[src/rtl/cpu_pkg.sv]
// Shared types for the CPU core slice: register-pair selects, 16-bit load/stack
// opcode classes and the sequencer state encoding.
package cpu_pkg;

  typedef enum logic [1:0] {
    RR_BC = 2'd0,
    RR_DE = 2'd1,
    RR_HL = 2'd2,
    RR_AF = 2'd3
  } rr_sel_t;

  typedef enum logic [2:0] {
    ST_IDLE     = 3'd0,
    ST_RD_LO    = 3'd1,
    ST_RD_HI    = 3'd2,
    ST_WR_LO    = 3'd3,
    ST_WR_HI    = 3'd4,
    ST_INTERNAL = 3'd5,
    ST_FINISH   = 3'd6
  } ld16_state_t;

  typedef enum logic [2:0] {
    OP_ILLEGAL   = 3'd0,
    OP_LD_RR_D16 = 3'd1,
    OP_LD_A16_SP = 3'd2,
    OP_PUSH      = 3'd3,
    OP_POP       = 3'd4,
    OP_LD_SP_HL  = 3'd5
  } ld16_op_t;

  typedef struct packed {
    ld16_state_t state;
    logic [1:0]  m_idx;
    logic        t_first;
  } ld16_dbg_t;

  localparam logic [7:0] OPC_LD_A16_SP = 8'h08;
  localparam logic [7:0] OPC_LD_SP_HL  = 8'hF9;
  // Row opcodes: pair index lives in [5:4], the class in [7:6] and [3:0].
  localparam logic [3:0] OPC_LO_LD_RR  = 4'h1;
  localparam logic [3:0] OPC_LO_PUSH   = 4'h5;
  localparam logic [3:0] OPC_LO_POP    = 4'h1;

  function automatic ld16_op_t ld16_decode(input logic [7:0] opc);
    ld16_op_t op;
    op = OP_ILLEGAL;
    if (opc == OPC_LD_A16_SP) op = OP_LD_A16_SP;
    else if (opc == OPC_LD_SP_HL) op = OP_LD_SP_HL;
    else if (opc[7:6] == 2'b00 && opc[3:0] == OPC_LO_LD_RR) op = OP_LD_RR_D16;
    else if (opc[7:6] == 2'b11 && opc[3:0] == OPC_LO_PUSH) op = OP_PUSH;
    else if (opc[7:6] == 2'b11 && opc[3:0] == OPC_LO_POP) op = OP_POP;
    return op;
  endfunction

endpackage

[src/rtl/cpu_mcycle_timer.sv]
// T-state counter inside an M-cycle plus a running M-cycle index.
// i_start restarts both at T0; the counter only advances while i_run is high.
module cpu_mcycle_timer #(
  parameter int T_PER_M = 4,
  parameter int M_W     = 2
) (
  input  logic           i_clk,
  input  logic           i_rst,
  input  logic           i_start,
  input  logic           i_run,
  output logic           o_t_first,
  output logic           o_t_last,
  output logic [M_W-1:0] o_m_idx
);

  localparam int TW = $clog2(T_PER_M);
  localparam logic [TW-1:0] T_LAST = TW'(T_PER_M - 1);

  logic [TW-1:0]  t_q, t_d;
  logic [M_W-1:0] m_q, m_d;

  always_comb begin
    t_d = t_q;
    m_d = m_q;
    if (i_start) begin
      t_d = '0;
      m_d = '0;
    end else if (i_run) begin
      if (t_q == T_LAST) begin
        t_d = '0;
        m_d = m_q + 1'b1;
      end else begin
        t_d = t_q + 1'b1;
      end
    end
  end

  always_ff @(posedge i_clk or posedge i_rst) begin
    if (i_rst) begin
      t_q <= '0;
      m_q <= '0;
    end else begin
      t_q <= t_d;
      m_q <= m_d;
    end
  end

  assign o_t_first = (t_q == '0);
  assign o_t_last  = (t_q == T_LAST);
  assign o_m_idx   = m_q;

endmodule

[src/rtl/cpu_ld16_unit.sv]
// SM83 16-bit load/stack sequencer: LD rr,d16 / LD (a16),SP / PUSH / POP / LD SP,HL.
// Owns SP, fetches its immediates at PC and drives the bus and the pair write port.
module cpu_ld16_unit
  import cpu_pkg::*;
#(
  parameter int          T_PER_M  = 4,
  parameter logic [15:0] SP_RESET = 16'hFFFE
) (
  input  logic        i_clk,
  input  logic        i_rst,
  input  logic        i_start,
  input  logic [7:0]  i_opcode,
  output logic        o_busy,
  output logic        o_done,
  output logic        o_illegal,
  input  logic [15:0] i_pc,
  output logic        o_pc_inc,
  output logic [1:0]  o_rr_sel,
  input  logic [15:0] i_rr_data,
  output logic        o_rr_wr_en,
  output logic [15:0] o_rr_wr_data,
  output logic [15:0] o_sp,
  output logic [15:0] o_mem_rd_addr,
  input  logic [7:0]  i_mem_rd_data,
  output logic        o_mem_wr_en,
  output logic [15:0] o_mem_wr_addr,
  output logic [7:0]  o_mem_wr_data,
  output ld16_dbg_t   o_dbg
);

  ld16_state_t state_q;
  ld16_op_t    op_q;
  rr_sel_t     rr_q;
  logic [15:0] sp_q;
  logic [7:0]  lo_q, hi_q;

  logic        busy, accept, t_first, t_last;
  logic [1:0]  m_idx;
  ld16_op_t    op_dec;
  ld16_state_t first_st;
  rr_sel_t     rr_dec;

  assign busy   = (state_q != ST_IDLE) && (state_q != ST_FINISH);
  assign accept = i_start && !busy;

  cpu_mcycle_timer #(.T_PER_M(T_PER_M), .M_W(2)) u_timer (
    .i_clk     (i_clk),
    .i_rst     (i_rst),
    .i_start   (accept),
    .i_run     (busy),
    .o_t_first (t_first),
    .o_t_last  (t_last),
    .o_m_idx   (m_idx)
  );

  always_comb begin
    op_dec   = ld16_decode(i_opcode);
    first_st = ST_FINISH;
    rr_dec   = RR_BC;
    case (op_dec)
      OP_LD_RR_D16: begin first_st = ST_RD_LO;    rr_dec = rr_sel_t'(i_opcode[5:4]); end
      OP_LD_A16_SP: begin first_st = ST_RD_LO;    rr_dec = RR_BC;                    end
      OP_PUSH:      begin first_st = ST_INTERNAL; rr_dec = rr_sel_t'(i_opcode[5:4]); end
      OP_POP:       begin first_st = ST_RD_LO;    rr_dec = rr_sel_t'(i_opcode[5:4]); end
      OP_LD_SP_HL:  begin first_st = ST_INTERNAL; rr_dec = RR_HL;                    end
      default:      begin first_st = ST_FINISH;   rr_dec = RR_BC;                    end
    endcase
  end

  // Sequencer: every data/SP side effect lands on the last T-state edge of its M-cycle.
  always_ff @(posedge i_clk or posedge i_rst) begin
    if (i_rst) begin
      state_q <= ST_IDLE;
      op_q    <= OP_ILLEGAL;
      rr_q    <= RR_BC;
      sp_q    <= SP_RESET;
      lo_q    <= '0;
      hi_q    <= '0;
    end else begin
      case (state_q)
        ST_IDLE, ST_FINISH: begin
          if (accept) begin
            state_q <= first_st;
            op_q    <= op_dec;
            rr_q    <= rr_dec;
          end else begin
            state_q <= ST_IDLE;
            rr_q    <= RR_BC;
          end
        end
        ST_RD_LO: if (t_last) begin
          lo_q    <= i_mem_rd_data;
          state_q <= ST_RD_HI;
          if (op_q == OP_POP) sp_q <= sp_q + 16'd1;
        end
        ST_RD_HI: if (t_last) begin
          hi_q    <= i_mem_rd_data;
          state_q <= (op_q == OP_LD_A16_SP) ? ST_WR_LO : ST_FINISH;
          if (op_q == OP_POP) sp_q <= sp_q + 16'd1;
          if (op_q == OP_LD_RR_D16 && rr_q == RR_AF) sp_q <= {i_mem_rd_data, lo_q};
        end
        ST_WR_LO: if (t_last) begin
          state_q <= (op_q == OP_PUSH) ? ST_FINISH : ST_WR_HI;
        end
        ST_WR_HI: if (t_last) begin
          state_q <= (op_q == OP_PUSH) ? ST_WR_LO : ST_FINISH;
          if (op_q == OP_PUSH) sp_q <= sp_q - 16'd1;
        end
        ST_INTERNAL: if (t_last) begin
          state_q <= (op_q == OP_PUSH) ? ST_WR_HI : ST_FINISH;
          if (op_q == OP_PUSH) sp_q <= sp_q - 16'd1;
          if (op_q == OP_LD_SP_HL) sp_q <= i_rr_data;
        end
        default: state_q <= ST_IDLE;
      endcase
    end
  end

  // Bus and pair-port drive decoded from registered state only.
  always_comb begin
    o_pc_inc      = 1'b0;
    o_mem_rd_addr = '0;
    o_mem_wr_en   = 1'b0;
    o_mem_wr_addr = '0;
    o_mem_wr_data = '0;
    o_rr_wr_en    = 1'b0;
    o_rr_wr_data  = '0;
    case (state_q)
      ST_RD_LO, ST_RD_HI: begin
        if (op_q == OP_POP) begin
          o_mem_rd_addr = sp_q;
        end else begin
          o_mem_rd_addr = i_pc;
          o_pc_inc      = t_last;
        end
      end
      ST_WR_LO: begin
        o_mem_wr_en = t_last;
        if (op_q == OP_PUSH) begin
          o_mem_wr_addr = sp_q;
          o_mem_wr_data = i_rr_data[7:0];
        end else begin
          o_mem_wr_addr = {hi_q, lo_q};
          o_mem_wr_data = sp_q[7:0];
        end
      end
      ST_WR_HI: begin
        o_mem_wr_en = t_last;
        if (op_q == OP_PUSH) begin
          o_mem_wr_addr = sp_q;
          o_mem_wr_data = i_rr_data[15:8];
        end else begin
          o_mem_wr_addr = {hi_q, lo_q} + 16'd1;
          o_mem_wr_data = sp_q[15:8];
        end
      end
      ST_FINISH: begin
        if (op_q == OP_POP) begin
          o_rr_wr_en   = 1'b1;
          o_rr_wr_data = {hi_q, (rr_q == RR_AF) ? {lo_q[7:4], 4'h0} : lo_q};
        end else if (op_q == OP_LD_RR_D16 && rr_q != RR_AF) begin
          o_rr_wr_en   = 1'b1;
          o_rr_wr_data = {hi_q, lo_q};
        end
      end
      default: ;
    endcase
  end

  assign o_busy    = busy;
  assign o_done    = (state_q == ST_FINISH);
  assign o_illegal = (state_q == ST_FINISH) && (op_q == OP_ILLEGAL);
  assign o_rr_sel  = rr_q;
  assign o_sp      = sp_q;
  assign o_dbg     = '{state: state_q, m_idx: m_idx, t_first: t_first};

endmodule

[config.mk]
export PLATFORM = asap7
export DESIGN_NAME = cpu_ld16_unit
export DESIGN_NICKNAME = d
export VERILOG_FILES = /design/src/rtl/cpu_pkg.sv /design/src/rtl/cpu_mcycle_timer.sv /design/src/rtl/cpu_ld16_unit.sv
export SDC_FILE = /design/constraint.sdc
export NUM_CORES = 1
export LEC_CHECK = 0
export ABC_CLOCK_PERIOD_IN_PS = 935
export BUFFER_PORTS_ARGS = -buffer_cell BUFx2_ASAP7_75t_R
export CAP_MARGIN = 10
export CORE_MARGIN = 3
export CORE_UTILIZATION = 50
export CORNER = TC
export DETAILED_ROUTE_END_ITERATION = 12
export PLACE_DENSITY = 0.73
export SLEW_MARGIN = 20
export SYNTH_ARGS = -nofsm -noshare
export SYNTH_HDL_FRONTEND = slang
export SYNTH_SLANG_ARGS = --single-unit
[constraint.sdc]
# times in ps, capacitances in fF
create_clock -name i_clk -period 935 [get_ports i_clk]
set_input_delay 93.5 -clock i_clk [delete_from_list [all_inputs] [get_ports i_clk]]
set_output_delay 93.5 -clock i_clk [all_outputs]
set_load 2 [all_outputs]
Yosys cells after proc, flatten, opt, wreduce, memory -nomap -nowiden
Index checks and enable logic that the tools add are counted.

storage, ports and cells
  flip-flop bits (word level) = 44
  latch bits = 0
  memory bits (writable) = 0
  ROM bits = 0
  bits of input ports = 51
  output and inout port bits = 86
  logic and storage cells = 124
  memories kept = 0

cells by class
  $add $sub $neg = 5
  $mul = 0
  divide/modulo/power cells = 0
  order comparisons = 0
  eq/ne operators = 30
  shifts and indexed selects = 0
  multiplexer cells = 52
  bitwise gates (word level) = 0
  reduce and logical (&&, ||, !) cells = 29

operators with widths
  operator                                            number
  2-to-1 mux 16 bit                                   15
  one-hot mux 16 bit (4 select lines)                 1
  2-to-1 mux 3 bit                                    13
  adder 16 x 1 -> 16 bit, second input constant       2
  one-hot mux 16 bit (2 select lines)                 1
  == test 3 bit, second input constant                7
  == test 3 x 2 -> 1 bit, second input constant       6
  2-to-1 mux 2 bit                                    9
  one-hot mux 3 bit (6 select lines)                  1
  2-to-1 mux 8 bit                                    2
  one-hot mux 8 bit (2 select lines)                  1
  subtractor 16 x 1 -> 16 bit, second input constant  1
  != test 2 bit, second input constant                6
  AND reduction 5 bit                                 2
  == test 3 x 1 -> 1 bit, second input constant       3
  == test 8 x 4 -> 1 bit, second input constant       1
  == test 8 bit, second input constant                1
  logical AND 1 bit                                   8
  AND reduction 2 bit                                 4
  OR reduction 2 bit                                  4
  == test 2 bit, second input constant                3
  zero test 3 bit                                     2
  2-to-1 mux 1 bit                                    6
  one-hot mux 3 bit (2 select lines)                  1
  other kinds (12)                                    16

Depth between registers and ports, before layout
Gate-level depths: netlist of run 1.

  word-level depth = 12
  mapped depth = 9
  depth with buffers taken out = 6

By module
Synthesis of run 1 repeated with hierarchy kept, for this count alone.

unflattened totals
  cells, all modules = 621
  area total of the unflattened synthesis = 71.048 sq um

modules (own cells, without submodules)
  module            times used  cells an instance  area an instance (sq um)  sequential area each (sq um)
  cpu_ld16_unit     1           599                67.914                    15.163
  cpu_mcycle_timer  1           22                 3.135                     1.516

Least setup slack after synthesis of run 1
OpenSTA, ideal clock, no wires.

  kind = register -> output
  start point = reg lo_q[0]
  end point = out o_mem_wr_addr[13]
  arrival = 311.8 ps
  required time = 841.5 ps
  slack = 529.7 ps
  stages on the path, launching flop included = 7
  path buffers = 0
  cell sequence = DFFASRHQNx1 OR3x1 OR5x1 OR2x2 OR3x1 AO21x1 OA211x2

on the way
  longest elaborated chain between the ends = 3

RTL lines
  what                                 line                  RTL
  start: declaration                   cpu_ld16_unit.sv:35   logic [7:0] lo_q, hi_q;
  start signal: assignment             cpu_ld16_unit.sv:92   lo_q <= i_mem_rd_data;
  adder 16 x 1 -> 16 bit               cpu_ld16_unit.sv:153  o_mem_wr_addr = {hi_q, lo_q} + 16'd1;
  2-to-1 mux 16 bit                    cpu_ld16_unit.sv:149  if (op_q == OP_PUSH) begin
  one-hot mux 16 bit (2 select lines)  cpu_ld16_unit.sv:128  case (state_q)
  end: declaration                     cpu_ld16_unit.sv:26   output logic [15:0] o_mem_wr_addr,

Every way passes these cells.

Final worst setup path of run 1
  start point = reg state_q[0]
  end point = out o_mem_wr_addr[12]

on the way
  longest elaborated chain between the ends = 2
  elaborated cells between the ends (all ways) = 3
  classes of those cells = eq/ne (2); mux (1)

RTL lines
  what                                                     line                  RTL
  start: declaration                                       cpu_ld16_unit.sv:31   ld16_state_t state_q;
  start signal: assignment                                 cpu_ld16_unit.sv:83   state_q <= first_st;
  start signal: assignment                                 cpu_ld16_unit.sv:98   state_q <= (op_q == OP_LD_A16_SP) ? ST_WR_LO : ST_FINISH;
  start signal: assignment                                 cpu_ld16_unit.sv:103  state_q <= (op_q == OP_PUSH) ? ST_FINISH : ST_WR_HI;
  == test 3 bit or == test 3 x 2 -> 1 bit (tied branches)  cpu_ld16_unit.sv:128
  one-hot mux 16 bit (2 select lines) *                    cpu_ld16_unit.sv:128

Every way passes the cells marked *; elsewhere a longest branch is shown, timed or not.

==> metrics.cfg, run 1 <==
[run_status]
outcome=finished clean

[synth]
async_reset_ff_share_pct=100
netlist_instances=626
ys_seq_area_share_pct=23.1
synth_ff_type=DFFASRHQNx1
yosysTopAreaCellShare_pct=23.1
ys_ff_latch=44
yosysWarnings=1
yosys.area.top_type=DFFASRHQNx1
syn_area_sq_um=72.2
synthTopCellsByArea=DFFASRHQNx1, AO21x1, OA21x2
syn_area_per_cell_sq_um=0.115
ys_types=40

[final_layout]
fin_cells=844
final_cell_mix=BUFx2, AO21x1, NOR2x1, INVx1, AND2x2
nFillCells=783
drive_gt1_share_pct=40.4
num_antenna_cells=0
area_delta_synth_final_pct=14.9
mostFrequentLayoutCell=BUFx2
layout.nets=808

[setup_path]
ff2ff_path_depth=6
crit_required_ps=842
cp.arrival_ps=470
cp_slowest_cell=DFFASRHQNx1
slowest_delay_ps=108
reg2reg_slack_ps=492
timing.rr.end=o_sp[13]
critPathLaunchType=flip-flop
cp-startpoint=state_q[0]
cp_max_fo=15
crit_chain=INVx1 > OR3x1 > NAND2x1 > OA21x2 > OA21x2 > BUFx2
endpoint_kind=output port
path_class=reg -> out
cp_common_cell=OA21x2
critPathCapture=o_mem_wr_addr[12]
r2r-start=state_q[0]

[placed_design]
dp.cells=836
place_congestion=0.650
dpl_worst_slack_ps=449
numPortBuffers=136
dp_hpwl_um=1900

[detailed_routing]
antenna_left=0
drt-pass1-iter-count=5
routedWlPerCell_um=2.84
drc=0
wl_um=2400
vias_per_cell=8.22
drtIter0Drc=247
vias=6934

[sta]
fin_crit_sh_pct=60.3
grt_setup_unrepaired=no
drv_slew=0
slew_headroom_pct=40.7
finalHoldViolCount=0
worst_slack_ps=371
min_period_ps=564
fmax_ghz=1.77
setup_viol_count_final=0
tns_ps=0
worst_pin_slew_ps=190
clock_skew_ps=3.88

[global_routing]
grt.total_usage_pct=8.50
grt_pass1_vias=5993
grt_max_degree=45
grt_first_pass_wirelength_um=3500
overflow=0

[power]
powerDensity_nw_per_um2=7590
p_total_uw=629
ir_drop_uv=2160
power.leakage_uw=0.0650

[floorplanning]
start_util_pct=51.9
dieArea_sq_um=325
ios=137
rows=43
dieHeight_um=18.0
die_x_um=18.0
core_region_area_sq_um=139

[cts]
clock_latency_ps=62
ctsHoldBuffers=0
cts.sinks=44
cts_resized=0
postCtsSetupBuffers=0
cts_max_path_buffers=2
cts_tree=done
cts-root-buf=BUFx4
cts-htree-levels=2
clkTransAtPathRegs_ps=29
cts_buffers=5

[job]
cap_violations=0

[min_path]
hold_path_class=in -> reg

-- Yosys cell counts, types with 3 or more instances --
library cell,number
OA22x2,3
OA21x2,45
AOI21x1,8
AOI211x1,4
NAND2x1,37
XNOR2x2,12
OA211x2,21
AO22x1,7
BUFx3,3
AND3x1,19
OAI21x1,14
OR4x1,19
XOR2x2,3
AO221x1,16
DFFASRHQNx1,44
AO21x1,69
AO32x1,15
AND4x1,9
INVx1,49
OR3x1,35
NOR2x1,48
OR2x2,18
BUFx6f,4
AND2x2,46
BUFx2,50
OR5x1,9
-- layout make-up --
cell class              count  area [sq um]  share of cell area [%]
inverters                  50          2.22                    2.67
flip-flops and latches     44          16.7                    20.1
well taps                  86          2.51                    3.02
clock buffers               5         0.510                   0.615
clock inverters             3         0.277                   0.334
multi-input cells         474          48.8                    58.8
repair buffers            138          10.1                    12.2
tie cells                  44          1.92                    2.32
-- worst min path at each step --
stage	slack, ps	depth (start not counted)	endpoint	start
3_3_place_gp	70	1	o_sp[2]	o_sp[2]
4_1_cts	53	2	o_rr_sel[0]	i_opcode[4]
2_1_floorplan	67	1	o_sp[2]	o_sp[2]
6_report	53	2	o_rr_sel[0]	i_opcode[4]
5_1_grt	52	2	o_rr_sel[0]	i_opcode[4]
3_5_place_dp	71	1	o_sp[2]	o_sp[2]
-- stage by stage --
step / util, % / hold slack (ps) / cell area (sq um)
final: 59.6 / 52.7 / 83.0
after global routing: 59.6 / 51.5 / 83.0
after CTS: 59.6 / 52.8 / 83.0
after detailed placement: 59.0 / 70.8 / 82.2
after global placement: 59.0 / 70.1 / 82.2
after floorplan: - / 66.6 / 74.1
-- worst max-delay path: cells and delay by family (launching register included) --
kind | cells | cell delay [ps]
and+or+nand+nor | 2 | 164
buffers and inverters | 2 | 74
AOI/OAI and AO/OA | 2 | 58
DFF | 1 | 108
-- flip-flops by register name (all words and copies together) (netlist names) --
signal / cells
state_q: 3
hi_q: 8
o_rr_sel: 2
lo_q: 8
op_q: 3
u_timer.t_q: 2
u_timer.o_m_idx: 2
o_sp: 16
-- layer usage --
layer	vias to the layer above	track usage (%)	wire, um
M5	7	2.81	143
M3	714	16.3	1090
M7	-	0	6
M2	3614	18.2	744
M6	5	0	1
M1	2467	-	-
M4	127	4.11	416
-- kinds of logic (layout without fill, tap and decap cells) --
family,after synthesis,in the layout,synth area share [%]
AO/OA/AOI/OAI,215,215,33.4
flip-flops,44,44,23.1
buffers and inverters,107,196,9.27
XOR/XNOR,16,16,3.58
AND/OR/NAND/NOR,243,243,30.6
other,1,44,0.0606
-- where the power goes --
group	internal, uW	total (uW)	switching, uW	leakage (uW)
clock network	11.6	33.7	22.1	0.000929
logic	208	441	233	0.0565
registers	91.6	155	63.0	0.00762
Power figures use the tool's default switching activity.
==> inputs of run 2 (changes only) <==
--- a/config.mk
+++ b/config.mk
@@ -5,7 +5,8 @@
 export SDC_FILE = /design/constraint.sdc
 export NUM_CORES = 1
 export LEC_CHECK = 0
-export ABC_CLOCK_PERIOD_IN_PS = 935
+export ABC_AREA = 1
+export ABC_CLOCK_PERIOD_IN_PS = 535
 export BUFFER_PORTS_ARGS = -buffer_cell BUFx2_ASAP7_75t_R
 export CAP_MARGIN = 10
 export CORE_MARGIN = 3
==> constraint.sdc (replaced) <==
# times in ps, capacitances in fF
create_clock -name i_clk -period 535 [get_ports i_clk]
set_input_delay 53.5 -clock i_clk [delete_from_list [all_inputs] [get_ports i_clk]]
set_output_delay 53.5 -clock i_clk [all_outputs]
set_load 2 [all_outputs]
==> run 2 against run 1 <==
Against the previous run:
- clock skew up 0.23 ps
- first-iteration DRC count shrank 30%
- final cell count increased by 10%
- routed wire length increased by 2.2%
- power rose by 55%
- worst hold slack worse by 37 ps
- critical path depth unchanged
- final area increased by 8.8%
- core utilization increased by 0.19 points
- highest routed layer is now M5
- critical path type unchanged
==> metrics.cfg, run 2 <==
[sta]
tns_ps=0
slew_headroom_pct=45.7
min_period_ps=507
worst_pin_slew_ps=174
fin_crit_sh_pct=94.8
setup_viol_count_final=0
finalHoldViolCount=0
fmax_ghz=1.97
clock_skew_ps=4.11
drv_slew=0
grt_setup_unrepaired=no

[synth]
synth_simple_gate_area_share_pct=36.6
yosysWarnings=1
yosysMostFrequentCell=NOR2x1
async_reset_ff_share_pct=100
synth_common_cells=NOR2x1, INVx1, NAND2x1
yosysTopAreaCellShare_pct=21.5
syn_area_per_cell_sq_um=0.113
synth_ff_type=DFFASRHQNx1
ys_types=38
synth_compound_area_share_pct=31.8
synth-xor-area-share_pct=1.24
synthAdderAreaFrac_pct=0
synthTopCellsByArea=DFFASRHQNx1, NOR2x1, AOI21x1
netlist_instances=686
ys_seq_area_share_pct=21.5
syn_area_sq_um=77.7
ys_ff_latch=44
synth_comb_area_leader=simple AND/OR/NAND/NOR gates
yosys.area.top_type=DFFASRHQNx1

[global_routing]
grt_max_degree=30
grt_pass1_vias=6302
overflow=0
grt_first_pass_wirelength_um=3640
grt.total_usage_pct=8.39

[setup_path]
slowest_delay_ps=101
critPathLaunchType=flip-flop
ff2ff_path_depth=7
crit_required_ps=482
path_buf_inv=2
path_class=reg -> out
cp_top_family=simple AND/OR/NAND/NOR gates
cp.arrival_ps=454
cp_slowest_cell=DFFASRHQNx1
cp_max_fo=19
endpoint_kind=output port
crit_chain=NOR3x2 > INVx2 > NOR2x1 > AO32x1 > OR2x2 > BUFx2
cp_num_cells=6

[placed_design]
dp.cells=922
dp_hpwl_um=2050
numPortBuffers=136
place_congestion=0.639
place_area_sq_um=89.4

[final_layout]
num_antenna_cells=0
final_area_sq_um=90.2
drive_gt1_share_pct=34.4
mostFrequentLayoutCell=BUFx2
area_delta_synth_final_pct=16.2
final_util_pct=59.8
final_cell_mix=BUFx2, NOR2x1, NAND2x1
largest_reg_flops=16
fin_cells=930
layout.nets=890

[min_path]
hold_path_class=in -> async

[power]
ir_drop_uv=2880
power.leakage_uw=0.0727
powerDensity_nw_per_um2=10800
p_total_uw=973

[cts]
cts_buffers=5
ctsHoldBuffers=0
clock_latency_ps=60
cts-root-buf=BUFx4
cts-htree-levels=2
cts_max_path_buffers=2
clkTransAtPathRegs_ps=26
cts.sinks=44
postCtsSetupBuffers=0
cts_resized=0
cts_tree=done

[job]
cap_violations=0

[detailed_routing]
drc=0
drt-pass1-iter-count=4
drtIter0Drc=173
vias_per_cell=7.54
vias=7014
antenna_left=0
routedWlPerCell_um=2.64
wl_um=2450

[floorplanning]
dieHeight_um=18.5
die_x_um=18.5
dieArea_sq_um=341
ios=137
rows=45
core_region_area_sq_um=151
start_util_pct=51.5

[run_status]
outcome=finished clean

-- run 2: changes by cell type after synthesis, moves of 15 or more --
cell     delta
BUFx2      -27
OA211x2    -18
NAND2x1    +23
AOI21x1    +42
OR3x1      -26
OAI21x1    +16
NOR2x1     +53
OR4x1      -15
-- run 2: cells by family (layout without fill, tap and decap cells) --
kind of cell,Yosys count,count (layout)
compound gates,224,224
xor+xnor,6,6
buf+inv,115,226
flops,44,44
other cells,1,44
simple gates,296,296
-- run 2: layout make-up --
cell class                      count  area (sq um)
Clock buffer                        7         0.787
Clock inverter                      1        0.0729
Fill cell                         865          60.7
Inverter                           78          3.82
Multi-Input combinational cell    526          54.1
Sequential cell                    44          16.7
Tap cell                           90          2.62
Tie cell                           44          1.92
Timing Repair Buffer              140          10.3
-- run 2: metrics by stage --
| stage | hold slack (ps) | setup slack, ps |
|---|---|---|
| final | 16.1 | 27.9 |
| after detailed placement | 64.9 | 108 |
| after global routing | 13.6 | 20.8 |
| after floorplan | 61.2 | 198 |
| after CTS | 14.0 | 39.1 |
| after global placement | 64.1 | 115 |
-- run 2: where the power goes --
group	internal, uW	total (uW)	switching (uW)
sequential	142	222	79.6
combinational	285	690	404
clock	27.4	61.1	33.7
total	455	973	518
-- run 2: worst reg2reg max path: stages (launching register included) --
cell         delay (ps)
DFFASRHQNx1          99
NAND3x1              91
NAND2x1              29
OAI21x1              67
BUFx3                56
AO21x1               25
AOI211x1             12
AOI21x1              18
-- run 2: path summary, 6_finish.rpt --
check / start / end / slack (ps)
setup / recovery: op_q[1] / o_mem_wr_data[1] / 28
hold / removal: i_rst / o_sp[0] / 16
setup reg to reg: state_q[0] / o_sp[8] / 120
hold reg to reg: o_rr_sel[0] / o_rr_sel[0] / 65
max in group asynchronous: i_rst / o_sp[8] / 402
min in group i_clk: i_mem_rd_data[2] / hi_q[2] / 17
-- run 2: layer usage --
metal  GRT usage, %  vias to the layer above  wire, um
M1                -                     2565         -
M2             17.5                     3798       796
M3             16.1                      564      1120
M4             4.97                       87       415
M5             2.44                        0       116
M6                0                        0         0
M7                0                        -         0
==> inputs of run 3 (changes only) <==
==> constraint.sdc (replaced) <==
# times in ps, capacitances in fF
create_clock -name i_clk -period 535 [get_ports i_clk]
set_input_delay 107 -clock i_clk [delete_from_list [all_inputs] [get_ports i_clk]]
set_output_delay 107 -clock i_clk [all_outputs]
set_load 2 [all_outputs]
==> run 3 against run 2 <==
Against the previous run:
- fmax decreased by 0.92%
- critical path depth decreased by 1
- final cell count increased by 0.11%
- combinational power about the same
- global-route usage decreased by 0.085 points
- power about the same
- largest cell class unchanged
- largest power group unchanged
- highest routed layer is now M7
==> metrics.cfg, run 3 (synthesized netlist as in run 2, its figures left out) <==
[floorplanning]
core_region_area_sq_um=151
ios=137
dieArea_sq_um=341
dieHeight_um=18.5
start_util_pct=51.5
rows=45
die_x_um=18.5

[detailed_routing]
drc=0
drtIter0Drc=197
wl_m2_um=749
top_layer_used=M7
drt-pass1-iter-count=4
antenna_left=0
vias=6978
routedWlPerCell_um=2.62
vias_per_cell=7.50
m4_length_um=447
wl_um=2440
m3_length_um=1120

[cts]
cts.sinks=44
cts-htree-levels=2
cts_tree=done
postCtsSetupBuffers=0
ctsHoldBuffers=0
cts_resized=0
clkTransAtPathRegs_ps=26
clock_latency_ps=59
cts_max_path_buffers=2
cts_buffers=5
cts-root-buf=BUFx4

[final_layout]
largest_reg_flops=16
drive_gt1_share_pct=34.5
area_delta_synth_final_pct=16.4
final_util_pct=59.9
num_antenna_cells=0
final_cell_mix=BUFx2, NOR2x1, NAND2x1
nFillCells=900
mostFrequentLayoutCell=BUFx2
layout.nets=892

[setup_path]
cp_slowest_cell=DFFASRHQNx1
path_class=reg -> out
crit_chain=NAND3x2 > BUFx3 > AO21x1 > NOR2x1 > BUFx2
cp_top_family=flip-flops
critPathLaunchType=flip-flop
ff2ff_path_depth=9
cp_num_cells=5
cp.arrival_ps=405
slowest_delay_ps=100
reg2reg_slack_ps=123
path_buf_inv=2
endpoint_kind=output port
crit_required_ps=428
cp_max_fo=27

[placed_design]
dp_hpwl_um=2050
place_congestion=0.625
dpl_worst_slack_ps=96.8
numPortBuffers=136

[global_routing]
grt_max_degree=36
grt_pass1_vias=6390
grt_first_pass_wirelength_um=3610
grt.total_usage_pct=8.30
overflow=0

[sta]
grt_setup_unrepaired=no
drv_slew=0
clock_skew_ps=3.53
min_period_ps=512
worst_pin_slew_ps=178
worst_slack_ps=23.1
timing.hold.ws_ps=63.9
fin_crit_sh_pct=95.7
finalHoldViolCount=0
tns_ps=0
setup_viol_count_final=0
fmax_ghz=1.95
slew_headroom_pct=44.5

[min_path]
hold_path_class=reg -> reg
whs_path_depth=1

[power]
powerDensity_nw_per_um2=10800
power.leakage_uw=0.0732
ir_drop_uv=3620

[job]
cap_violations=0

[run_status]
outcome=finished clean

run 3: layout make-up:
cell class,count,area [sq um],area share (%)
Clock inverter,1,0.0875,0.0968
Tap cell,90,2.62,2.90
Tie cell,44,1.92,2.13
Multi-Input combinational cell,526,54.1,59.8
Inverter,78,3.82,4.23
Clock buffer,6,0.714,0.790
Sequential cell,44,16.7,18.4
Timing Repair Buffer,142,10.5,11.6
run 3: final timing paths:
| check | start | end |
|---|---|---|
| setup / recovery | op_q[1] | o_rr_wr_data[14] |
| hold / removal | o_rr_sel[0] | o_rr_sel[0] |
| setup reg to reg | state_q[0] | o_sp[4] |
| hold reg to reg | o_rr_sel[0] | o_rr_sel[0] |
| max in group asynchronous | i_rst | o_sp[9] |
| min in group asynchronous | i_rst | o_sp[0] |
run 3: worst reg2reg max path: cells and delay by family, from the launching register on:
family          cells  stage delay [ps]
flops               1               98
simple gates        3              107
compound gates      4               94
buf+inv             2               96
run 3: per-layer routing:
| layer | track usage [%] | up-vias |
|---|---|---|
| M3 | 16.2 | 605 |
| M7 | 0.232 | - |
| M1 | - | 2568 |
| M5 | 2.45 | 4 |
| M6 | 0 | 4 |
| M2 | 16.7 | 3703 |
| M4 | 4.97 | 94 |
run 3: where the power goes:
| group | internal (uW) | leakage (uW) | switching, uW |
|---|---|---|---|
| clock | 25.7 | 0.00101 | 33.2 |
| sequential | 142 | 0.00743 | 79.1 |
| combinational | 287 | 0.0647 | 404 |
run 3: stage by stage:
| stage | std cells | total power, uW | instance area [sq um] |
|---|---|---|---|
| CTS | 931 | 975 | 90.4 |
| global placement | 924 | 908 | 89.6 |
| floorplan | 729 | 781 | 79.5 |
| finish | 931 | 972 | 90.4 |
| global route | 931 | 1010 | 90.4 |
| detailed placement | 924 | 916 | 89.6 |
